<file path="src/rtl/note_freq_glide.sv">
// note_freq_glide: debounced 6-bit note switch to frequency, with portamento glide.
//   clk, rst_n   : system clock, asynchronous active-low reset (synchronous release)
//   sw[5:0]      : [5:4] octave code, [3] sharp, [2:0] note C..B (7 = invalid)
//   freq         : current (gliding) output frequency in Hz
//   target       : frequency of the accepted switch code in Hz
//   settled      : high when freq == target
//   note_change  : one-cycle pulse when a new switch code is accepted
module note_freq_glide #(
  parameter int unsigned FREQ_W       = 12,
  parameter int unsigned DEBOUNCE     = 16,
  parameter int unsigned GLIDE_DIV    = 1000,
  parameter int unsigned GLIDE_STEP   = 4,
  parameter int unsigned DEFAULT_FREQ = 440
) (
  input  logic              clk,
  input  logic              rst_n,
  input  logic [5:0]        sw,
  output logic [FREQ_W-1:0] freq,
  output logic [FREQ_W-1:0] target,
  output logic              settled,
  output logic              note_change
);

  localparam int unsigned DB_W  = (DEBOUNCE  > 1) ? $clog2(DEBOUNCE)  : 1;
  localparam int unsigned DIV_W = (GLIDE_DIV > 1) ? $clog2(GLIDE_DIV) : 1;
  localparam logic [5:0]        RESET_CODE = 6'b000101;
  localparam logic [DB_W-1:0]   DB_LAST    = DB_W'(DEBOUNCE - 1);
  localparam logic [DIV_W-1:0]  DIV_LAST   = DIV_W'(GLIDE_DIV - 1);
  localparam logic [FREQ_W-1:0] DEF_F      = FREQ_W'(DEFAULT_FREQ);
  localparam logic [FREQ_W-1:0] STEP_F     = FREQ_W'(GLIDE_STEP);

  typedef enum logic {IDLE, GLIDE} state_e;

  state_e            state_q, state_d;
  logic [5:0]        sync1_q, sync1_d;
  logic [5:0]        sync2_q, sync2_d;
  logic [5:0]        cand_q, cand_d;
  logic [5:0]        acc_q, acc_d;
  logic [DB_W-1:0]   cnt_q, cnt_d;
  logic [DIV_W-1:0]  div_q, div_d;
  logic [FREQ_W-1:0] freq_q, freq_d;
  logic [FREQ_W-1:0] target_q, target_d;
  logic              settled_q, settled_d;
  logic              note_change_q, note_change_d;
  logic [FREQ_W-1:0] diff_c;
  logic [FREQ_W-1:0] step_c;

  // Switch code to Hz: semitone table at octave 4, then octave shift.
  function automatic logic [FREQ_W-1:0] lookup(input logic [5:0] code);
    logic [3:0]  semi;
    logic [8:0]  base;
    logic [10:0] scaled;
    semi   = 4'd0;
    base   = 9'd440;
    scaled = 11'd0;
    case (code[2:0])
      3'd0:    semi = 4'd0;
      3'd1:    semi = 4'd2;
      3'd2:    semi = 4'd4;
      3'd3:    semi = 4'd5;
      3'd4:    semi = 4'd7;
      3'd5:    semi = 4'd9;
      3'd6:    semi = 4'd11;
      default: semi = 4'd0;
    endcase
    // E and B have no sharp; the sharp bit is ignored for them
    if (code[3] && (code[2:0] != 3'd2) && (code[2:0] != 3'd6))
      semi = 4'(semi + 4'd1);
    case (semi)
      4'd0:    base = 9'd261;
      4'd1:    base = 9'd277;
      4'd2:    base = 9'd293;
      4'd3:    base = 9'd311;
      4'd4:    base = 9'd330;
      4'd5:    base = 9'd349;
      4'd6:    base = 9'd370;
      4'd7:    base = 9'd392;
      4'd8:    base = 9'd415;
      4'd9:    base = 9'd440;
      4'd10:   base = 9'd466;
      4'd11:   base = 9'd494;
      default: base = 9'd440;
    endcase
    case (code[5:4])
      2'd0:    scaled = {2'b00, base};
      2'd1:    scaled = {1'b0, base, 1'b0};
      2'd2:    scaled = {base, 2'b00};
      default: scaled = {3'b000, base[8:1]};
    endcase
    if (code[2:0] == 3'd7) return DEF_F;
    return FREQ_W'(scaled);
  endfunction

  // Synchroniser, candidate tracking and debounce acceptance.
  always_comb begin
    sync1_d       = sw;
    sync2_d       = sync1_q;
    cand_d        = cand_q;
    cnt_d         = cnt_q;
    acc_d         = acc_q;
    note_change_d = 1'b0;
    if (sync2_q != cand_q) begin
      cand_d = sync2_q;
      cnt_d  = '0;
    end else if (cand_q != acc_q) begin
      if (cnt_q == DB_LAST) begin
        acc_d         = cand_q;
        cnt_d         = '0;
        note_change_d = 1'b1;
      end else begin
        cnt_d = cnt_q + DB_W'(1);
      end
    end
    target_d = lookup(acc_d);
  end

  // Distance to target and the clipped step so a tick never overshoots.
  always_comb begin
    diff_c = (target_q > freq_q) ? (target_q - freq_q) : (freq_q - target_q);
    step_c = (32'(diff_c) > GLIDE_STEP) ? STEP_F : diff_c;
  end

  // Glide FSM: next state, divider and frequency.
  always_comb begin
    state_d = state_q;
    div_d   = div_q;
    freq_d  = freq_q;
    if (GLIDE_STEP == 0) begin
      state_d = IDLE;
      freq_d  = target_q;
    end else begin
      case (state_q)
        IDLE: begin
          if (freq_q != target_q) begin
            state_d = GLIDE;
            div_d   = '0;
          end
        end
        GLIDE: begin
          if (freq_q == target_q) begin
            state_d = IDLE;
          end else if (div_q == DIV_LAST) begin
            div_d  = '0;
            freq_d = (target_q > freq_q) ? (freq_q + step_c) : (freq_q - step_c);
            if (freq_d == target_q) state_d = IDLE;
          end else begin
            div_d = div_q + DIV_W'(1);
          end
        end
        default: state_d = IDLE;
      endcase
    end
    settled_d = (freq_d == target_d);
  end

  // Synchroniser preloads the reset code so releasing reset is not seen as a switch change.
  always_ff @(posedge clk or negedge rst_n) begin
    if (!rst_n) begin
      state_q       <= IDLE;
      sync1_q       <= RESET_CODE;
      sync2_q       <= RESET_CODE;
      cand_q        <= RESET_CODE;
      acc_q         <= RESET_CODE;
      cnt_q         <= '0;
      div_q         <= '0;
      freq_q        <= DEF_F;
      target_q      <= DEF_F;
      settled_q     <= 1'b1;
      note_change_q <= 1'b0;
    end else begin
      state_q       <= state_d;
      sync1_q       <= sync1_d;
      sync2_q       <= sync2_d;
      cand_q        <= cand_d;
      acc_q         <= acc_d;
      cnt_q         <= cnt_d;
      div_q         <= div_d;
      freq_q        <= freq_d;
      target_q      <= target_d;
      settled_q     <= settled_d;
      note_change_q <= note_change_d;
    end
  end

  assign freq        = freq_q;
  assign target      = target_q;
  assign settled     = settled_q;
  assign note_change = note_change_q;

endmodule

</file>
<file path="config.mk">
export PLATFORM = asap7
export DESIGN_NAME = note_freq_glide
export DESIGN_NICKNAME = d
export VERILOG_FILES = /design/src/rtl/note_freq_glide.sv
export SDC_FILE = /design/constraint.sdc
export NUM_CORES = 1
export LEC_CHECK = 0
export ABC_CLOCK_PERIOD_IN_PS = 1410
export BUFFER_PORTS_ARGS = -buffer_cell BUFx2_ASAP7_75t_R
export CORE_ASPECT_RATIO = 0.75
export CORE_MARGIN = 1
export CORE_UTILIZATION = 35
export CORNER = TC
export CTS_CLUSTER_DIAMETER = 20
export DETAILED_ROUTE_END_ITERATION = 12
export PLACE_DENSITY = 0.57
export SLEW_MARGIN = 10
export SYNTH_ARGS = -nofsm -noshare
export SYNTH_HDL_FRONTEND = slang
export SYNTH_SLANG_ARGS = --single-unit
</file>
<file path="constraint.sdc">
# times in ps, capacitances in fF
create_clock -name clk -period 1410 [get_ports clk]
set_input_delay 282 -clock clk [delete_from_list [all_inputs] [get_ports clk]]
set_output_delay 282 -clock clk [all_outputs]
set_load 2 [all_outputs]
</file>
==> flow_metrics.tcl, run 1 <==
set metrics [dict create \
    cts_tree "done" \
    setup-violations-final 0 \
    layout.nets 666 \
    clock_latency_ps 64 \
    post_route_cells_drive_above_1_share_pct 35.5 \
    critPathMostFrequentCell "AND5x1" \
    die_area_um2 286 \
    slew_violations 0 \
    grt_usage_pct 7.18 \
    crit_buf_inv 1 \
    cts_buffer_depth 2 \
    power_w 0.0000794 \
    skew_ps 4.70 \
    routedWlPerCell_um 2.28 \
    core_um2 217 \
    diodes 0 \
    worstSetupStartpointType "flip-flop" \
    io_pins 34 \
    grt_pass1_vias 4832 \
    cts_setup_buffers 0 \
    avgSynthCellArea_um2 0.133 \
    relSlewSlack_pct 20.4 \
    dp_hpwl_mm 1.28 \
    routabilityCongestion 0.613 \
    port_buffers 32 \
    instances_no_fill 756 \
    worstPathMaxFanout 17 \
    hold_violations 0 \
    grt_max_degree 65 \
    pre_cts_ws_ps 669 \
    ir_drop_uv 533 \
    fmax_ghz 1.32 \
    required_ps 1456 \
    crit_slowest_cell "DFFASRHQNx1" \
    drtIter0Drc 163 \
    finish.instance_area_um2 84.3 \
    synth_area_leader_cell "DFFASRHQNx1" \
    hold_buffers 0 \
    synthesis.area_um2 77.6 \
    fp.dieW_um 19.2 \
    die_h_um 14.9 \
    synth_top_area_share_pct 31.3 \
    ys_seq_area_share_pct 31.3 \
    std_cell_rows 47 \
    cts.repair.resized 0 \
    cts.sinks 64 \
    status "finished clean" \
    fin_ws_ps 655 \
    crit_chain "INVx3 > NAND2x1 > MAJx2 > AOI211x1 > OR3x1 > OA211x2 > OR5x1 > OR4x1 > OR2x2 > AO21x1 > AND3x1 > XNOR2x2 > AND5x1 > AND5x1 > AND5x2" \
    cts_max_level 3 \
    grt_pass1_wl_mm 2.64 \
    worstPathArrival_ps 801 \
    drc 0 \
    dpl_cell_area_um2 82.7 \
    vias_per_cell 7.66 \
    dp_cells 740 \
    ys_top_cells_by_area "DFFASRHQNx1 31%, XNOR2x2 9.7%, AO21x1 5.9%" \
    clock_tree.root_cell "BUFx4" \
    ys_warn_count 1 \
    critPathCaptureType "flip-flop" \
    start_util_pct 35.7 \
    leakagePower_nw 80.5 \
    holdCritPathClass "flip-flop to flip-flop" \
    drtAntennaViolNets 0 \
    final_cell_mix "64 x DFFASRHQNx1, 64 x TIEHIx1, 54 x INVx1, 52 x AO21x1, 47 x XNOR2x2" \
    ys_seq_elements 64 \
    synth_flop_cell "DFFASRHQNx1" \
    crit_family "simple AND/OR/NAND/NOR gates" \
    synth.distinct_cells 52 \
    period_share_pct 53.6 \
    cts_made_buffers 9 \
    synth_cells 584 \
    critPathKind "flip-flop to flip-flop" \
    vias 5788 \
    syn2layout_area_growth_pct 8.67 \
    async_reset_ff_share_pct 100 \
    p_per_area_nw_per_um2 943 \
    wirelength_mm 1.73 \
    tightest_slew_ps 255 \
    period_needed_ps 755 \
    fin_setup_tns_ps 0 \
    rsz0062_at_grt "no" \
    drt_pass1_iterations 4 \
    clk_pin_slew_ps 25 \
    filler_cell_count 1062 \
    slowest_delay_ps 120 \
    grt_overflow_total 0 \
    max_cap_viol_count 0 \
]
-- cells in the mapped netlist (8+ instances only) --
library cell and number:
DFFASRHQNx1 64, INVx1 54, AO21x1 52, XNOR2x2 47, OA21x2 37, OR3x1 35, NAND2x1 30, AND3x1 29
BUFx2 25, AND2x2 23, OAI21x1 16, OR2x2 15, OA211x2 14, AND4x1 13, NOR2x1 12, MAJx2 11
XOR2x2 9, AO221x1 8, OR4x1 8
-- cell families after synthesis --
logic type               Yosys count  share of synthesized area, %
AO/OA/AOI/OAI                    159                          23.1
XOR/XNOR                          60                          12.5
adder cells (fa/ha/maj)           12                          2.12
buffers and inverters             97                          7.43
flip-flops                        64                          31.3
other                              2                         0.113
AND/OR/NAND/NOR                  190                          23.4
-- flip-flops by register name (all words and copies together), names as in the netlist --
name,cells
state_q,1
note_change,1
settled,1
acc_q,6
target,11
sync1_q,6
sync2_q,6
cand_q,6
freq,12
cnt_q,4
div_q,10
-- per-stage QoR --
| step | utilization (%) | hold WS (ps) |
|---|---|---|
| 6_report | 38.8 | 42.6 |
| 5_1_grt | 38.8 | 44.1 |
| 4_1_cts | 38.8 | 42.2 |
| 3_5_place_dp | 38.0 | 47.4 |
| 3_3_place_gp | 38.0 | 46.8 |
| 2_1_floorplan | - | 46.6 |
-- per-layer routing --
metal / wire [um] / up-vias / GRT usage, %
M6: 0 / 0 / 0
M3: 752 / 392 / 12.3
M5: 23 / 0 / 0.998
M7: 0 / - / 0
M4: 191 / 39 / 2.03
M1: - / 2127 / -
M2: 759 / 3230 / 20.0
-- final cells by class --
| type | instances | area (um2) | share of cell area, % |
|---|---|---|---|
| tie | 65 | 2.84 | 3.37 |
| tap | 94 | 2.74 | 3.25 |
| sequential | 64 | 24.3 | 28.8 |
| inverter | 63 | 2.95 | 3.49 |
| clock inverter | 6 | 0.525 | 0.623 |
| multi-input combinational | 421 | 47.4 | 56.3 |
| clock buffer | 10 | 1.09 | 1.30 |
| timing repair buffer | 33 | 2.42 | 2.87 |
-- worst register-to-register path: cells and delay by family, from the launching register on --
kind	cells	stage delay, ps
compound gates	3	132
xor+xnor	1	31
fa+ha+maj	1	36
buf+inv	1	35
flops	1	120
simple gates	9	385
-- where the power goes --
part            total (W)  switching, W  internal [W]  leakage [nW]
logic          0.00000476    0.00000312    0.00000157          68.2
clock network   0.0000383     0.0000223     0.0000160          1.93
registers       0.0000364   0.000000602     0.0000358          10.3
-- final timing paths --
kind	depth (start not counted)	slack, ps	from	endpoint
min in group asynchronous	2	255	rst_n	sync1_q[1]
max reg2reg	15	655	freq[3]	settled
min reg2reg	1	43	sync1_q[4]	sync2_q[4]
max	15	655	freq[3]	settled
max in group asynchronous	2	1024	rst_n	freq[8]
min	1	43	sync1_q[4]	sync2_q[4]
(Power assumes the default switching activity.)
==> run 2, diff against run 1 <==
Settings changed: ABC_AREA set to 1, ABC_CLOCK_PERIOD_IN_PS 1410 to 735.
Clock period 1410 ps to 735 ps, I/O delays scaled along.
==> run 2 against run 1 <==
Sequential cell count did not move; cell count rose by 27%; wire length rose by 9.2%; clock power grew 120%; critical path depth rose by 7; count of clock-buffer cells in the layout grew 2; sequential share of layout area shrank 5.0 points; via count grew 12%; power grew 110%; core utilization shrank 0.18 points; cell area grew 21%.
==> flow_metrics.tcl, run 2 <==
set metrics [dict create \
    holdCritPathClass "flip-flop to flip-flop" \
    endpoint "settled" \
    cts_buffer_depth 2 \
    worstPathMaxFanout 10 \
    drtIter0Drc 123 \
    routedWlPerCell_um 1.97 \
    critPathKind "flip-flop to flip-flop" \
    hold_violations 0 \
    std_cell_rows 52 \
    cts_setup_buffers 0 \
    relSlewSlack_pct 49.8 \
    final_cell_mix "112 x INVx1, 90 x NAND2x1, 77 x NOR2x1, 77 x OAI21x1" \
    synth.distinct_cells 41 \
    dpl_cell_area_um2 100 \
    crit_chain "XOR2x1 > NOR2x1 > AOI21x1 > OAI21x1 > AOI21x1 > BUFx3 > NAND3x2 > NAND2x2 > XOR2x1 > NOR3x1 > NAND2x2 > NOR2x2 > INVx2 > AOI21x1 > OAI21x1 > AOI21x1 > OAI21x1 > AOI21x1 > XOR2x1 > AOI21x1 > XNOR2x2 > NOR3x1" \
    largest_register_ffs 12 \
    max_cap_viol_count 0 \
    cts_made_buffers 9 \
    startpoint "freq[2]" \
    synth_cells 761 \
    clock_tree.root_cell "BUFx4" \
    period_needed_ps 676 \
    layout.nets 858 \
    drc 0 \
    grt_max_degree 37 \
    clock_latency_ps 64 \
    status "finished clean" \
    multi_input_area_um2 60.8 \
    leakagePower_nw 96.7 \
    cts_max_level 3 \
    cts.sinks 64 \
    ys_seq_elements 64 \
    routabilityCongestion 0.580 \
    vias 6474 \
    ys_top_cells_by_area "DFFASRHQNx1 26%, OAI21x1 9.6%, NAND2x1 8.4%" \
    final_util_pct 38.6 \
    ys_seq_area_share_pct 25.8 \
    core_um2 265 \
    synth_common_cells "112 x INVx1, 90 x NAND2x1, 77 x NOR2x1, 77 x OAI21x1, 64 x DFFASRHQNx1" \
    r2r_cells 22 \
    synthesis.area_um2 93.9 \
    tightest_slew_ps 161 \
    reg2reg_slack_ps 59 \
    port_buffers 32 \
    period_share_pct 92.0 \
    grt_pass1_wl_mm 3.01 \
    grt_pass1_vias 5697 \
    synth_area_leader_cell "DFFASRHQNx1" \
    synth_flop_cell "DFFASRHQNx1" \
    die_area_um2 338 \
    cts_tree "done" \
    p_per_area_nw_per_um2 1600 \
    start_util_pct 35.5 \
    required_ps 780 \
    timing.rr.end "settled" \
    synth_top_area_share_pct 25.8 \
    wirelength_mm 1.88 \
    post_route_cells_drive_above_1_share_pct 21.7 \
    worstSetupStartpointType "flip-flop" \
    crit_buf_inv 2 \
    diodes 0 \
    crit_slowest_cell "DFFASRHQNx1" \
    die_h_um 16.2 \
    path_depth 22 \
    filler_cell_count 1374 \
    slowest_delay_ps 97 \
    grt_usage_pct 6.95 \
    async_reset_ff_share_pct 100 \
    fin_setup_tns_ps 0 \
    rsz0062_at_grt "no" \
    holdWs_ps 43.7 \
    drt_pass1_iterations 3 \
    fp.dieW_um 20.9 \
    critPathCaptureType "flip-flop" \
    crit_family "compound AO/OA/AOI/OAI gates" \
    avgSynthCellArea_um2 0.123 \
    slew_violations 0 \
    fmax_ghz 1.48 \
    ir_drop_uv 765 \
    yosysMostFrequentCell "INVx1" \
    drtAntennaViolNets 0 \
    vias_per_cell 6.76 \
    hold_buffers 0 \
    r2r_start "freq[2]" \
    final_common_cell "INVx1" \
    critPathMostFrequentCell "AOI21x1" \
    ys_warn_count 1 \
    worstPathArrival_ps 722 \
    skew_ps 4.71 \
    dp_hpwl_mm 1.58 \
    syn2layout_area_growth_pct 8.84 \
    setup-violations-final 0 \
    clk_pin_slew_ps 23 \
    power_w 0.000163 \
    io_pins 34 \
    seqCellArea_um2 24.3 \
    grt_overflow_total 0 \
    cts.repair.resized 0 \
    finish.instance_area_um2 102 \
]
## run 2: cell count changes after synthesis, sizes merged, moves of 15 or more
cell	before	now
NAND2	31	101
XNOR2	51	18
OA21	37	13
NAND3	1	32
AOI21	3	62
OR2	15	0
OAI21	16	77
XOR2	9	39
AO21	53	36
NOR2	13	83
OR3	35	4
INV	63	130
## run 2: worst min-delay path by stage
stage | startpoint | endpoint | slack (ps) | cells after the start
final | sync1_q[2] | sync2_q[2] | 44 | 1
after global placement | sync1_q[5] | sync2_q[5] | 47 | 1
after floorplan | sync1_q[0] | sync2_q[0] | 47 | 1
after detailed placement | sync1_q[5] | sync2_q[5] | 47 | 1
after global routing | sync1_q[2] | sync2_q[2] | 46 | 1
after CTS | sync1_q[2] | sync2_q[2] | 44 | 1
## run 2: cells by family (layout without fill, tap and decap cells)
kind of cell / after synthesis / after routing / share of synthesized area (%)
buffers and inverters: 159 / 189 / 9.32
other: 2 / 65 / 0.0932
AND/OR/NAND/NOR: 275 / 275 / 30.4
AO/OA/AOI/OAI: 202 / 202 / 24.1
adder cells (fa/ha/maj): 2 / 2 / 0.357
XOR/XNOR: 57 / 57 / 9.88
flip-flops: 64 / 64 / 25.8
## run 2: cell type report
cell class | instances | area share [%]
multi-input cells | 536 | 59.5
well taps | 104 | 2.97
flip-flops and latches | 64 | 23.7
tie cells | 65 | 2.78
repair buffers | 43 | 3.23
inverters | 130 | 5.91
clock buffers | 12 | 1.50
clock inverters | 4 | 0.385
## run 2: stage by stage
step	std cells	worst slack, ps
floorplan	824	100
global placement	942	66.2
detailed placement	942	60.0
CTS	958	59.1
global route	958	29.7
finish	958	58.6
## run 2: where the power goes
part	internal, W	total (W)	switching [W]
clock	0.0000422	0.0000842	0.0000420
combinational	0.00000273	0.00000911	0.00000630
sequential	0.0000686	0.0000699	0.00000124
## run 2: worst reg2reg max path, stage delays in order, from the launching register on
cell	delay, ps
DFFASRHQNx1	97
XOR2x1	51
NOR2x1	33
AOI21x1	25
OAI21x1	18
AOI21x1	23
BUFx3	43
NAND3x2	18
NAND2x2	20
XOR2x1	26
NOR3x1	25
NAND2x2	33
NOR2x2	23
INVx2	16
AOI21x1	19
OAI21x1	24
AOI21x1	25
OAI21x1	27
AOI21x1	16
XOR2x1	28
AOI21x1	17
XNOR2x2	39
NOR3x1	13
## run 2: routing by layer
metal	up-vias	global-route usage [%]	routed length, um
M7	-	0	0
M6	0	0	0
M5	0	1.09	23
M4	26	1.50	124
M3	267	11.9	822
M2	3665	19.5	914
M1	2516	-	-
==> run 3, diff against run 2 <==
Settings changed: ABC_CLOCK_PERIOD_IN_PS 735 to 576, CORE_UTILIZATION 35 to 45, PLACE_DENSITY 0.57 to 0.7.
Clock period 735 ps to 576 ps, I/O delays scaled along.
==> run 3 against run 2 <==
The flow now finishes with violations (setup timing); sequential cell count unchanged; combinational power increased by 36%; power increased by 22%; largest power group unchanged.
==> flow_metrics.tcl, run 3 (synthesized netlist as in run 2, its figures left out) <==
set metrics [dict create \
    status "finished with violations" \
    violations "setup timing" \
    final_util_pct 56.4 \
    final_common_cell "BUFx3" \
    drtAntennaViolNets 0 \
    wirelength_mm 1.94 \
    worstPathMaxFanout 6 \
    drc 0 \
    fin_ws_ps -31.2 \
    rsz0062_at_grt "yes" \
    post_route_cells_drive_above_1_share_pct 34.3 \
    grt_pass1_vias 6481 \
    filler_cell_count 1194 \
    holdWs_ps 42.4 \
    tightest_slew_ps 212 \
    finish.instance_area_um2 116 \
    slew_violations 0 \
    clock_latency_ps 64 \
    worstSetupStartpointType "flip-flop" \
    leakagePower_nw 131 \
    die_area_um2 271 \
    hold_buffers 0 \
    hold_violations 0 \
    grt_usage_pct 9.02 \
    timing.rr.end "settled" \
    fmax_ghz 1.65 \
    skew_ps 4.83 \
    routedWlPerCell_um 1.77 \
    instances_no_fill 1100 \
    routabilityCongestion 0.592 \
    r2r_cells 26 \
    period_needed_ps 607 \
    clock_tree.root_cell "BUFx4" \
    reg2reg_slack_ps -31 \
    clk_pin_slew_ps 24 \
    period_share_pct 105 \
    cts.sinks 64 \
    diodes 0 \
    fp.dieW_um 18.7 \
    critPathKind "flip-flop to flip-flop" \
    die_h_um 14.5 \
    critPathCaptureType "flip-flop" \
    core_um2 207 \
    max_cap_viol_count 0 \
    r2r_start "freq[1]" \
    grt_max_degree 38 \
    required_ps 620 \
    drt_pass1_iterations 4 \
    holdCritPathClass "flip-flop to flip-flop" \
    dpl_cell_area_um2 113 \
    setup-violations-final 1 \
    multi_input_area_um2 61.1 \
    dp_cells 1072 \
    grt_overflow_total 0 \
    start_util_pct 45.4 \
    dp_hpwl_mm 1.65 \
    pre_cts_ws_ps -37.2 \
    ir_drop_uv 1300 \
    final_cell_mix "151 x BUFx3, 110 x INVx1, 88 x NAND2x1, 77 x OAI21x1, 74 x NOR2x1" \
    p_per_area_nw_per_um2 1710 \
    hold-path-endpoint "sync2_q[2]" \
    grt_pass1_wl_mm 3.13 \
    hold_depth 1 \
    vias 7162 \
    io_pins 34 \
    cts_made_buffers 9 \
    worstPathArrival_ps 652 \
    drtIter0Drc 145 \
    port_buffers 32 \
    largest_register_ffs 12 \
    syn2layout_area_growth_pct 24.1 \
    layout.nets 1012 \
    relSlewSlack_pct 33.6 \
    std_cell_rows 46 \
    cts_max_level 3 \
    min_from "sync1_q[2]" \
    vias_per_cell 6.51 \
    seqCellArea_um2 24.3 \
    cts_buffer_depth 2 \
    cts_tree "done" \
]
run 3: timing repair:
action                                  4_1_cts  5_1_grt
pin swaps                                     4       11
resized for setup                             3        5
setup buffers                                 8        4
endpoints found under the setup margin        1        3
run 3: layer usage:
metal | routed length (um) | track usage, % | up-vias
M6 | 0 | 0 | 0
M3 | 912 | 17.0 | 365
M7 | 0 | 0 | -
M1 | - | - | 2824
M4 | 208 | 2.96 | 28
M5 | 21 | 1.22 | 0
M2 | 800 | 22.9 | 3945
run 3: area by class of cell:
cell class	instances	area share [%]
multi-input combinational	536	52.4
sequential	64	20.8
timing repair buffer	197	15.1
inverter	130	5.21
tie	65	2.44
tap	92	2.30
clock buffer	11	1.11
clock inverter	5	0.563
run 3: how the worst max path moves through the flow:
stage | depth (start not counted) | start | to | slack [ps]
floorplan | 27 | target[0] | settled | -37
global placement | 26 | freq[3] | settled | -27
detailed placement | 26 | freq[3] | settled | -37
CTS | 26 | freq[1] | settled | -30
global route | 27 | freq[1] | settled | -54
finish | 26 | freq[1] | settled | -31
run 3: critical path, stage by stage, from the launching register on:
cell         delay, ps
DFFASRHQNx1         79
BUFx3               31
XNOR2x2             38
NAND2x1             18
BUFx3               22
NOR2x2              13
NAND3x1             25
NAND3x1             15
NAND2x1             15
NOR2x1              15
NAND2x1             17
NAND2x2             17
NAND3x2             22
NOR2x2              29
NAND3x2             29
NAND2x1             14
NAND2x1             15
OAI21x1             18
AOI21x1             23
BUFx6f              23
AND2x2              20
OAI21x1             11
NAND3x1             19
OAI21x1             15
NOR2x1              16
NAND3x1             13
NOR3x1              12
run 3: power breakdown:
group / internal [W] / switching (W) / total (W)
Clock: 0.0000454 / 0.0000526 / 0.0000981
Combinational: 0.00000386 / 0.00000842 / 0.0000124
Sequential: 0.0000876 / 0.00000147 / 0.0000891
run 3: stage by stage:
stage	TNS [ps]	total power (W)
final	-31.2	0.000200
after CTS	-30.4	0.000203
after floorplan	-36.7	0.0000992
after global placement	-26.7	0.000104
after detailed placement	-37.2	0.000104
after global routing	-88.4	0.000208
